<file path="config.mk">
export PLATFORM = asap7
export DESIGN_NAME = evt_stream_rx
export DESIGN_NICKNAME = d
export VERILOG_FILES = /design/src/rtl/evt_stream_rx_pkg.sv /design/src/rtl/evt_word_packer.sv /design/src/rtl/evt_stream_rx.sv
export SDC_FILE = /design/constraint.sdc
export NUM_CORES = 1
export LEC_CHECK = 0
export BUFFER_PORTS_ARGS = -buffer_cell BUFx2_ASAP7_75t_R
export CORE_UTILIZATION = 45
export CORNER = TC
export CTS_BUF_LIST = BUFx16f_ASAP7_75t_R
export CTS_CLUSTER_SIZE = 40
export DETAILED_ROUTE_END_ITERATION = 10
export GPL_TIMING_DRIVEN = 0
export SYNTH_ARGS = -nofsm -noshare
export SYNTH_HDL_FRONTEND = slang
export SYNTH_SLANG_ARGS = --single-unit
export TNS_END_PERCENT = 50
</file>
<file path="constraint.sdc">
# times in ps, capacitances in fF
create_clock -name Clock -period 660 [get_ports Clock]
set_clock_uncertainty 15 [all_clocks]
set_input_delay 132 -clock Clock [delete_from_list [all_inputs] [get_ports Clock]]
set_output_delay 132 -clock Clock [all_outputs]
set_load 2 [all_outputs]
</file>
<file path="src/rtl/evt_stream_rx_pkg.sv">
// Shared definitions for the serial event-dump receiver.
// Latency: n/a (types and constants only).
// Backpressure: n/a.
package evt_stream_rx_pkg;

   localparam int WORD_W = 12;               // bits per serial word
   localparam int BYTE_W = 8;                // UART buffer byte width
   localparam int CNT_W  = 15;               // word-count / counter width
   localparam logic [3:0] PAD_NIB = 4'b0000; // fills the low nibble of an odd trailing byte

   // One-hot receiver states
   typedef enum logic [2:0] {
      ST_IDLE = 3'b001,
      ST_SHFT = 3'b010,
      ST_FLSH = 3'b100
   } state_e;

endpackage

</file>
<file path="src/rtl/evt_word_packer.sv">
// Packs 12-bit words into bytes, 2 words -> 3 bytes, with a padded tail byte on flush.
// Latency: first byte of a word 1 cycle after word_vld; the second word's low byte 1 cycle later.
// Backpressure: none; upstream word spacing (>= 3 cycles) keeps at most 2 bytes pending.
// Ports:
//   clk, rst_n          clock, async active-low reset
//   word_dat/word_vld   12-bit word in with 1-cycle strobe
//   flush               request to emit a held odd nibble as a padded byte
//   byte_dat/byte_vld   byte out with 1-cycle strobe
//   empty               no held nibble and no pending byte
module evt_word_packer
   import evt_stream_rx_pkg::*;
(
   input  logic              clk,
   input  logic              rst_n,
   input  logic [WORD_W-1:0] word_dat,
   input  logic              word_vld,
   input  logic              flush,
   output logic [BYTE_W-1:0] byte_dat,
   output logic              byte_vld,
   output logic              empty
);

   logic              phase_q, phase_d;       // 1: low nibble of word A held
   logic [3:0]        nib_q, nib_d;
   logic              pend_q, pend_d;         // low byte of word B still to send
   logic [BYTE_W-1:0] pend_dat_q, pend_dat_d;
   logic [BYTE_W-1:0] byte_dat_q, byte_dat_d;
   logic              byte_vld_q, byte_vld_d;

   always_comb begin
      phase_d    = phase_q;
      nib_d      = nib_q;
      pend_d     = pend_q;
      pend_dat_d = pend_dat_q;
      byte_dat_d = byte_dat_q;
      byte_vld_d = 1'b0;
      if (word_vld) begin
         byte_vld_d = 1'b1;
         if (!phase_q) begin
            byte_dat_d = word_dat[11:4];
            nib_d      = word_dat[3:0];
            phase_d    = 1'b1;
         end else begin
            byte_dat_d = {nib_q, word_dat[11:8]};
            pend_dat_d = word_dat[7:0];
            pend_d     = 1'b1;
            phase_d    = 1'b0;
         end
      end else if (pend_q) begin
         byte_dat_d = pend_dat_q;
         byte_vld_d = 1'b1;
         pend_d     = 1'b0;
      end else if (flush && phase_q) begin
         byte_dat_d = {nib_q, PAD_NIB};
         byte_vld_d = 1'b1;
         phase_d    = 1'b0;
      end
   end

   always_ff @(posedge clk or negedge rst_n) begin
      if (!rst_n) begin
         phase_q    <= 1'b0;
         nib_q      <= '0;
         pend_q     <= 1'b0;
         pend_dat_q <= '0;
         byte_dat_q <= '0;
         byte_vld_q <= 1'b0;
      end else begin
         phase_q    <= phase_d;
         nib_q      <= nib_d;
         pend_q     <= pend_d;
         pend_dat_q <= pend_dat_d;
         byte_dat_q <= byte_dat_d;
         byte_vld_q <= byte_vld_d;
      end
   end

   assign byte_dat = byte_dat_q;
   assign byte_vld = byte_vld_q;
   assign empty    = !phase_q && !pend_q;

endmodule

</file>
<file path="src/rtl/evt_stream_rx.sv">
// Deserializes the MSB-first 12-bit event word stream and packs words into UART bytes.
// Latency: WordStrb 1 cycle after a word's last bit; bytes 1-2 cycles after the word strobe.
// Backpressure: none; the stream is continuous and Start is ignored while Busy.
// Ports:
//   Clock, Reset        clock, async active-low reset
//   Start, NWords       start pulse (cycle before first bit) and word count sampled with it
//   SerialIn            serial data, one bit per cycle
//   WordOut/WordStrb    last completed word and its strobe
//   ByteOut/ByteStrb    packed byte and its strobe
//   Busy, Done          transfer in progress / 1-cycle completion pulse
module evt_stream_rx
   import evt_stream_rx_pkg::*;
#(
   parameter int WW = WORD_W,
   parameter int NW = CNT_W
) (
   input  logic              Clock,
   input  logic              Reset,
   input  logic              Start,
   input  logic [NW-1:0]     NWords,
   input  logic              SerialIn,
   output logic [WW-1:0]     WordOut,
   output logic              WordStrb,
   output logic [BYTE_W-1:0] ByteOut,
   output logic              ByteStrb,
   output logic              Busy,
   output logic              Done
);

   localparam int BCW = $clog2(WW);

   state_e          state_q, state_d;
   logic [BCW-1:0]  bit_cnt_q, bit_cnt_d;
   logic [NW-1:0]   wrd_cnt_q, wrd_cnt_d;
   logic [NW-1:0]   nwords_q, nwords_d;
   logic [WW-2:0]   shreg_q, shreg_d;
   logic [WW-1:0]   word_q, word_d;
   logic            word_strb_q, word_strb_d;
   logic            busy_q, busy_d;
   logic            done_q, done_d;
   logic            pk_empty;

   always_comb begin
      state_d     = state_q;
      bit_cnt_d   = bit_cnt_q;
      wrd_cnt_d   = wrd_cnt_q;
      nwords_d    = nwords_q;
      shreg_d     = shreg_q;
      word_d      = word_q;
      word_strb_d = 1'b0;
      done_d      = 1'b0;
      unique case (state_q)
         ST_IDLE: begin
            if (Start) begin
               if (NWords != '0) begin
                  state_d   = ST_SHFT;
                  nwords_d  = NWords;
                  bit_cnt_d = '0;
                  wrd_cnt_d = '0;
               end else begin
                  done_d = 1'b1;
               end
            end
         end
         ST_SHFT: begin
            shreg_d = {shreg_q[WW-3:0], SerialIn};
            if (bit_cnt_q == BCW'(WW - 1)) begin
               word_d      = {shreg_q, SerialIn};
               word_strb_d = 1'b1;
               bit_cnt_d   = '0;
               wrd_cnt_d   = wrd_cnt_q + 1'b1;
               if (wrd_cnt_q + 1'b1 == nwords_q) state_d = ST_FLSH;
            end else begin
               bit_cnt_d = bit_cnt_q + 1'b1;
            end
         end
         ST_FLSH: begin
            // The final word strobe reaches the packer in the first Flsh cycle,
            // so the packer's empty flag only counts once that strobe is gone.
            if (pk_empty && !word_strb_q) begin
               done_d  = 1'b1;
               state_d = ST_IDLE;
            end
         end
         default: state_d = ST_IDLE;
      endcase
      busy_d = (state_d != ST_IDLE);
   end

   always_ff @(posedge Clock or negedge Reset) begin
      if (!Reset) begin
         state_q     <= ST_IDLE;
         bit_cnt_q   <= '0;
         wrd_cnt_q   <= '0;
         nwords_q    <= '0;
         shreg_q     <= '0;
         word_q      <= '0;
         word_strb_q <= 1'b0;
         busy_q      <= 1'b0;
         done_q      <= 1'b0;
      end else begin
         state_q     <= state_d;
         bit_cnt_q   <= bit_cnt_d;
         wrd_cnt_q   <= wrd_cnt_d;
         nwords_q    <= nwords_d;
         shreg_q     <= shreg_d;
         word_q      <= word_d;
         word_strb_q <= word_strb_d;
         busy_q      <= busy_d;
         done_q      <= done_d;
      end
   end

   evt_word_packer u_packer (
      .clk      (Clock),
      .rst_n    (Reset),
      .word_dat (word_q),
      .word_vld (word_strb_q),
      .flush    (state_q == ST_FLSH),
      .byte_dat (ByteOut),
      .byte_vld (ByteStrb),
      .empty    (pk_empty)
   );

   assign WordOut  = word_q;
   assign WordStrb = word_strb_q;
   assign Busy     = busy_q;
   assign Done     = done_q;

endmodule

</file>
==> results of run 1 <==
==> flip-flops by register name (all words and copies together), names as in the netlist, 3 cells and up <==
register             flops
u_packer.nib_q           4
state_q                  3
u_packer.byte_dat        8
nwords_q                15
u_packer.pend_dat_q      8
WordOut                 12
bit_cnt_q                4
shreg_q                 11
wrd_cnt_q               15
==> final timing paths <==
kind,cells past startpoint,to,slack [ps],from
max reg2reg,7,state_q[1]$_DFF_PN0_,259,wrd_cnt_q[1]$_DFFE_PN0P_
max,7,state_q[1]$_DFF_PN0_,259,wrd_cnt_q[1]$_DFFE_PN0P_
max in group asynchronous,3,shreg_q[0]$_DFFE_PN0P_,447,Reset
min reg2reg,1,u_packer.byte_dat[3]$_DFFE_PN0P_,43,u_packer.byte_dat[3]$_DFFE_PN0P_
min in group asynchronous,1,wrd_cnt_q[5]$_DFFE_PN0P_,77,Reset
min,1,u_packer.byte_dat[3]$_DFFE_PN0P_,43,u_packer.byte_dat[3]$_DFFE_PN0P_
==> kinds of logic (layout without fill, tap and decap cells) <==
kind of cell	after synthesis	count (layout)	synth area share, %
other	1	86	0.0671
AO/OA/AOI/OAI	126	126	20.7
AND/OR/NAND/NOR	132	132	18.4
XOR/XNOR	19	19	4.68
buffers and inverters	76	136	6.13
flip-flops	86	86	50.0
==> worst max-delay path, cell delays in order, from the launching register on <==
cell         delay [ps]
DFFASRHQNx1          82
OR5x2                74
OR4x1                46
BUFx6f               23
OR3x1                43
AO221x1              38
OR5x1                46
OA21x2               25
==> power breakdown <==
part           switching, W  internal [W]
registers         0.0000264      0.000148
clock network     0.0000686     0.0000987
logic             0.0000581     0.0000688
==> metal layers <==
metal	up-vias	GRT usage (%)
M1	1668	-
M2	2521	21.0
M6	0	0
M7	-	0
M3	204	15.3
M5	2	3.03
M4	42	1.79
==> cells in the mapped netlist (6+ instances only) <==
cell	instances	area, µm²
BUFx2	18	1.31
AO32x1	9	1.05
AO21x1	29	2.54
DFFASRHQNx1	86	32.6
AND2x2	30	2.62
OR5x1	6	0.700
XNOR2x2	10	1.60
XOR2x2	9	1.44
OR3x1	12	1.05
NAND2x1	46	4.02
OR2x2	9	0.787
OAI21x1	10	1.17
AOI21x1	17	1.98
NOR2x1	7	0.612
INVx1	56	2.45
AND3x1	9	0.787
OR4x1	8	0.816
OA211x2	8	0.933
OA21x2	47	4.80
==> through the flow <==
| step | util, % | area (µm²) | cells | hold slack (ps) |
|---|---|---|---|---|
| 3_3_place_gp | 52.3 | 74.5 | 655 | 41.7 |
| 4_1_cts | 55.2 | 78.7 | 673 | 42.8 |
| 3_5_place_dp | 52.8 | 75.2 | 657 | 43.0 |
| 2_1_floorplan | - | 68.9 | 525 | 41.0 |
| 5_1_grt | 55.2 | 78.7 | 673 | 43.8 |
| 6_report | 55.2 | 78.7 | 673 | 42.7 |
==> layout by cell type (no fill, tap or decap), drive strengths merged <==
cell / n
AND2: 30
OA21: 47
OR2: 9
NAND2: 46
BUF: 73
XOR2: 9
OR5: 7
DFFASRHQN: 86
AO32: 9
AND3: 9
NAND3: 1
XNOR2: 10
AND4: 2
AO221: 1
OAI22: 1
OR3: 12
OAI21: 10
AO21: 29
OA222: 2
AOI21: 17
OR4: 9
OA211: 8
TIEHI: 86
AOI211: 2
INV: 63
NOR2: 7
==> final cells by class <==
cell class	count	area share, %
Sequential cell	86	41.4
Multi-Input combinational cell	277	36.3
Tie cell	86	4.78
Timing Repair Buffer	44	4.73
Clock buffer	9	3.67
Tap cell	88	3.26
Inverter	56	3.11
Buffer	20	1.96
Clock inverter	7	0.778
==> results.toml, run 1 <==
[synthesis]
syn_avg_cell_area_um2 = 0.148
yosys_warnings = 1
ys_ff_latch = 86
synth.distinct_cells = 30
synth-async-reset-ratio_pct = 100
netlist_instances = 440
synth_ff_type = "DFFASRHQNx1"
synth_area_um2 = 65.2
yosysSeqAreaShare_pct = 50.0

[critical_path]
required_ps = 686
crit_fanout = 9
cp.arrival_ps = 427
critPathCaptureType = "flop"
cp-start-kind = "flop"
crit_type = "reg -> reg"

[global_routing]
grt_max_degree = 36
grt-ovfl-total = 0
grt_pass1_wl_um = 2070
grt_usage_pct = 8.35
grt_pass1_vias = 4061

[flow_run]
cap_viol_max_count = 0

[die]
die_area_um2 = 197
io_pins = 43
fp-row-count = 44
die_h_um = 14.0
core-area_um2 = 142
dieWidth_um = 14.0
start_util_pct = 45.8

[drt]
avgViaCountPerCell = 6.59
drt-total-wl_um = 1300
wl_m3_um = 597
wl_m4_um = 81
drtAntennaViolNets = 0
drtIter0Drc = 109
drc = 0
drt-m2-wl_um = 572
wl_per_cell_um = 1.93
vias = 4437
dr.pass1.iters = 3

[sta]
fmax_mhz = 2490
rsz0062_at_grt = "false"
final_max_slew_viol_count = 0
timing.final.crit_share_pct = 60.8
hold_viol_final = 0
tightest_slew_ps = 97.4
period_needed_ps = 401
tns_ps = 0
setup_viol = 0
slew-limit-headroom_pct = 69.6
setup_slack_ps = 259

[pwr]
total_power_w = 0.000469
max-vdd-ir-drop_mv = 1.79
powerDensity_nw_per_um2 = 5960
p_leak_nw = 60.9

[clock_network]
cts_hold_buf = 0
cts_max_path_buffers = 2
cts-root-buf = "BUFx16f"
cts_setup_buffers = 0
cts_tree = "done"
cts.sinks = 86
clk_pin_slew_ps = 12
cts-htree-levels = 3
clkLatencyLatePin_ps = 48
cts_buffers = 9
cts-resized-gates = 0

[final_layout]
final_nets = 599
syn_to_final_growth_pct = 20.7
fill_cells = 772
drive_gt1_share_pct = 33.7
multi_input_area_um2 = 28.5
regArea_um2 = 32.6
diodes = 0

[min_path]
hp-class = "reg -> reg"

[place]
dp_hpwl_um = 960
finalWeightedCongestion = 0.545
place_ws_ps = 233
port_buffers = 42

[outcome]
status = "finished, final reports clean"
Power figures use the tool's default switching activity.
==> run 2: changes to the inputs <==
Clock period 660 ps to 400 ps, I/O delays scaled along.
==> run 2 against run 1 <==
Effect of this change:
- flip-flop and latch count stayed put
- sequential power grew 65%
- core utilization up 0.49 points
- critical path depth did not move
- final area increased by 0.89%
- combinational power is 65% higher
- global-route usage unchanged
- sequential share of layout area down 0.37 points
- fmax up 1.9%
- die area did not move
==> results.toml, run 2 (synthesized netlist as in run 1, its figures left out) <==
[outcome]
status = "finished, final reports clean"

[sta]
tns_ps = 0
fmax_mhz = 2540
timing.final.crit_share_pct = 98.4
hold_viol_final = 0
slew-limit-headroom_pct = 71.0
period_needed_ps = 393
setup_slack_ps = 6.56
final_max_slew_viol_count = 0
tightest_slew_ps = 92.8
setup_viol = 0

[clock_network]
cts-root-buf = "BUFx16f"
cts.sinks = 86
clk_pin_slew_ps = 12
cts_buffers = 9
cts-resized-gates = 0
cts_max_path_buffers = 2
cts_tree = "done"
clkLatencyLatePin_ps = 49
cts-htree-levels = 3

[critical_path]
r2r-start = "wrd_cnt_q[2]$_DFFE_PN0P_"
rrSetupSlack_ps = 7
crit_fanout = 9
path_depth = 7
cpLargestDelayFamily = "simple AND/OR/NAND/NOR gates"
crit_type = "reg -> reg"
crit_start = "wrd_cnt_q[2]$_DFFE_PN0P_"
path_buf_inv = 1
required_ps = 426
cp.arrival_ps = 419
critPathCaptureType = "flop"
reg2regPathDepth = 7
r2r_end = "state_q[1]$_DFF_PN0_"
cp_slowest_cell = "DFFASRHQNx1"
endpoint = "state_q[1]$_DFF_PN0_"
cp-start-kind = "flop"
crit_path_cell_trace = "OR5x2 -> OR4x1 -> BUFx6f -> OR3x1 -> AO221x1 -> OR5x1 -> OA21x2"
max_stage_delay_ps = 76

[place]
finalWeightedCongestion = 0.545
port_buffers = 42
place_ws_ps = -0.144
dp_hpwl_um = 960
dpl_cell_area_um2 = 75.2
placed_cells = 657

[final_layout]
final_area_um2 = 79.4
layout_common_cells = "DFFASRHQNx1, TIEHIx1, BUFx2, INVx1, OA21x2"
final_nets = 607
instances_no_fill = 681
drive_gt1_share_pct = 34.6
syn_to_final_growth_pct = 21.8
diodes = 0

[global_routing]
grt_max_degree = 36
grt-ovfl-total = 0
grtUsagem3_pct = 15.3
grtUsagem2_pct = 21.0
grt_pass1_wl_um = 2070
grt_usage_pct = 8.35
use_m4_pct = 1.79
grt_pass1_vias = 4061
busiest_layer = "M2"

[die]
dieWidth_um = 14.0
fp-row-count = 44
io_pins = 43
die_h_um = 14.0
die_area_um2 = 197
start_util_pct = 45.8
core-area_um2 = 142

[drt]
drtIter0Drc = 94
avgViaCountPerCell = 6.62
wl_per_cell_um = 1.91
drc = 0
drtAntennaViolNets = 0
drt-total-wl_um = 1300
dr.pass1.iters = 4
vias = 4507

[pwr]
powerDensity_nw_per_um2 = 9750
max-vdd-ir-drop_mv = 2.96
p_leak_nw = 62.5

[min_path]
hp-class = "in -> async"

[flow_run]
cap_viol_max_count = 0
## run 2: cell count changes in the layout (fill, tap and decap cells not counted), sizes merged
cell  before  now
BUF       73   81
## run 2: routing by layer
layer / routed length [µm] / part of all wire, %
M5: 45 / 3.5
M4: 84 / 6.5
M7: 0 / 0
M2: 568 / 44
M3: 601 / 46
M6: 0 / 0
## run 2: report_power, final
part	leakage [nW]	internal [W]	switching, W
combinational	43.8	0.000113	0.0000956
clock	5.32	0.000163	0.000114
sequential	13.4	0.000245	0.0000436
total	62.5	0.000521	0.000253
## run 2: how the worst min path moves through the flow
stage | startpoint | end | slack [ps] | cells past startpoint
floorplan | Reset | state_q[0]$_DFF_PN1_ | 38 | 0
global placement | WordOut[3]$_DFFE_PN0P_ | u_packer.pend_dat_q[3]$_DFFE_PN0P_ | 42 | 1
detailed placement | WordOut[3]$_DFFE_PN0P_ | u_packer.pend_dat_q[3]$_DFFE_PN0P_ | 43 | 1
CTS | Reset | wrd_cnt_q[5]$_DFFE_PN0P_ | 27 | 1
global route | Reset | wrd_cnt_q[5]$_DFFE_PN0P_ | 27 | 1
finish | Reset | wrd_cnt_q[5]$_DFFE_PN0P_ | 25 | 1
## run 2: timing repair
item	CTS	global route
hold buffers	0	0
setup buffers	0	8
endpoints found under the setup margin	0	2
## run 2: area by class of cell
class / instances / area [µm²]
tie cells: 86 / 3.76
flip-flops and latches: 86 / 32.6
clock buffers: 9 / 2.89
repair buffers: 52 / 4.42
well taps: 88 / 2.57
multi-input cells: 277 / 28.5
plain buffers: 20 / 1.55
inverters: 56 / 2.45
fillers: 772 / 63.1
clock inverters: 7 / 0.612
## run 2: metrics by stage
stage | power, W | utilization [%] | hold WS (ps)
after floorplan | 0.000466 | - | 38.3
after global placement | 0.000496 | 52.3 | 41.7
after detailed placement | 0.000501 | 52.8 | 43.0
after CTS | 0.000778 | 55.2 | 26.5
after global routing | 0.000799 | 55.7 | 26.7
final | 0.000774 | 55.7 | 25.2
## run 2: worst reg2reg max path, stage delays in order (launching register included)
cell	delay, ps
DFFASRHQNx1	76
OR5x2	72
OR4x1	46
BUFx6f	24
OR3x1	45
AO221x1	38
OR5x1	47
OA21x2	25
==> run 3: changes to the inputs <==
Settings changed: ABC_AREA from default to 1.
==> run 3 against run 2 <==
Effect of this change:
- synthesized cell count is 20% higher
- global-route usage is 0.13 points higher
- fmax is 4.0% higher
- count of clock-buffer cells in the layout stayed put
- clock power hardly changed
- combinational power is 81% lower
- die area is 10% higher
- critical path type unchanged
- largest power group is now clock
==> results.toml, run 3 <==
[drt]
drtAntennaViolNets = 0
wl_m3_um = 683
drtIter0Drc = 136
dr.pass1.iters = 3
drc = 0
wl_m4_um = 96
drt-m2-wl_um = 594
drt-total-wl_um = 1410
wl_per_cell_um = 1.84
vias = 4895
avgViaCountPerCell = 6.38
top_layer = "M5"

[critical_path]
max_stage_delay_ps = 74
critPathCaptureType = "flop"
required_ps = 413
crit_path_cell_trace = "NOR2x1 -> NAND2x1 -> NOR2x2 -> NAND2x2 -> NAND2x2 -> XOR2x2 -> NOR3x1 -> NAND2x1 -> NOR2x1 -> AOI21x1"
path_buf_inv = 0
cp-start-kind = "flop"
crit_fanout = 6
cpLargestDelayFamily = "simple AND/OR/NAND/NOR gates"
crit_type = "reg -> reg"
cp_slowest_cell = "DFFASRHQNx1"
cp.arrival_ps = 391

[die]
fp-row-count = 46
start_util_pct = 46.2
die_h_um = 14.7
io_pins = 43
die_area_um2 = 217
dieWidth_um = 14.7
core-area_um2 = 158

[place]
dp_hpwl_um = 1080
place_ws_ps = -24.6
finalWeightedCongestion = 0.532
port_buffers = 42
dpl_cell_area_um2 = 83.1
placed_cells = 751

[final_layout]
layout_common_cells = "INVx1, DFFASRHQNx1, TIEHIx1, NOR2x1, AO21x1"
instances_no_fill = 767
syn_to_final_growth_pct = 18.9
layout_commonest_cell = "INVx1"
finalCoreUtilization_pct = 54.9
drive_gt1_share_pct = 17.5
final_area_um2 = 86.6
diodes = 0
final_nets = 689
fill_cells = 864

[synthesis]
synthTopCellsByArea = "DFFASRHQNx1, NOR2x1, AO21x1, INVx1, OAI21x1"
yosysMostFrequentCell = "INVx1"
synth-async-reset-ratio_pct = 100
yosys_warnings = 1
ys_ff_latch = 86
synth_area_leader_cell = "DFFASRHQNx1"
netlist_instances = 530
yosysSeqAreaShare_pct = 44.8
synth_ff_type = "DFFASRHQNx1"
syn_avg_cell_area_um2 = 0.137
synth.distinct_cells = 36
synth_top_area_share_pct = 44.8
synth_area_um2 = 72.8
synthTopCellsByCount = "INVx1, DFFASRHQNx1, NOR2x1"

[clock_network]
cts_max_path_buffers = 2
clkLatencyLatePin_ps = 49
cts_hold_buf = 0
cts.sinks = 86
cts-htree-levels = 3
cts-root-buf = "BUFx16f"
cts_tree = "done"
clk_pin_slew_ps = 13
cts_setup_buffers = 0
cts-resized-gates = 0
cts_buffers = 9

[global_routing]
grt-ovfl-total = 0
grt_pass1_wl_um = 2300
grt_max_degree = 41
grt_pass1_vias = 4583
grt_usage_pct = 8.48

[sta]
slew-limit-headroom_pct = 72.1
rsz0062_at_grt = "false"
fmax_mhz = 2640
tightest_slew_ps = 89.2
hold_viol_final = 0
tns_ps = 0
timing.final.crit_share_pct = 94.6
final_max_slew_viol_count = 0
period_needed_ps = 378
setup_slack_ps = 21.7
setup_viol = 0

[pwr]
p_leak_nw = 66.0
powerDensity_nw_per_um2 = 5850
max-vdd-ir-drop_mv = 2.68

[outcome]
status = "finished, final reports clean"

[flow_run]
cap_viol_max_count = 0

[min_path]
hp-class = "in -> async"
==> run 3: path summary, 6_finish.rpt <==
path	to	startpoint	slack (ps)	cells past startpoint
worst max-delay path	state_q[1]$_DFF_PN0_	wrd_cnt_q[3]$_DFFE_PN0P_	22	10
worst min-delay path	nwords_q[10]$_DFFE_PN0P_	Reset	17	1
worst max register to register	state_q[1]$_DFF_PN0_	wrd_cnt_q[3]$_DFFE_PN0P_	22	10
worst min register to register	shreg_q[10]$_DFFE_PN0P_	shreg_q[10]$_DFFE_PN0P_	46	1
max in group asynchronous	state_q[0]$_DFF_PN1_	Reset	273	2
min in group Clock	WordOut[0]$_DFFE_PN0P_	SerialIn	39	2
==> run 3: cell families after synthesis <==
group                  after synthesis  synth area share (%)
other                                1                0.0601
buffers and inverters              120                  8.61
AND/OR/NAND/NOR                    177                  23.8
AO/OA/AOI/OAI                      128                  18.7
XOR/XNOR                            18                  4.08
flip-flops                          86                  44.8
==> run 3: metal layers <==
| layer | up-vias | track usage (%) |
|---|---|---|
| M1 | 1866 | - |
| M2 | 2774 | 21.1 |
| M3 | 215 | 16.3 |
| M4 | 40 | 1.72 |
| M5 | 0 | 2.49 |
| M6 | 0 | 0 |
| M7 | - | 0 |
==> run 3: where the power goes <==
group          total (W)  leakage, nW  internal, W  switching (W)
Sequential      0.000190         14.5     0.000185     0.00000433
Clock           0.000278         5.32     0.000163       0.000115
Combinational  0.0000389         46.2    0.0000156      0.0000233
Total           0.000506         66.0     0.000364       0.000142
==> run 3: area by class of cell <==
type | instances | area [µm²] | share of cell area [%]
clock inverter | 7 | 0.612 | 0.707
timing repair buffer | 44 | 3.83 | 4.43
sequential | 86 | 32.6 | 37.7
inverter | 98 | 4.34 | 5.02
tie | 86 | 3.76 | 4.35
multi-input combinational | 323 | 33.9 | 39.2
tap | 92 | 2.68 | 3.10
buffer | 22 | 1.92 | 2.22
clock buffer | 9 | 2.89 | 3.34
==> run 3: stage by stage <==
step | hold WS [ps] | power, W
after global routing | 14.6 | 0.000522
after CTS | 15.8 | 0.000510
after detailed placement | 46.4 | 0.000232
after floorplan | 38.3 | 0.000215
after global placement | 45.6 | 0.000230
final | 16.6 | 0.000506
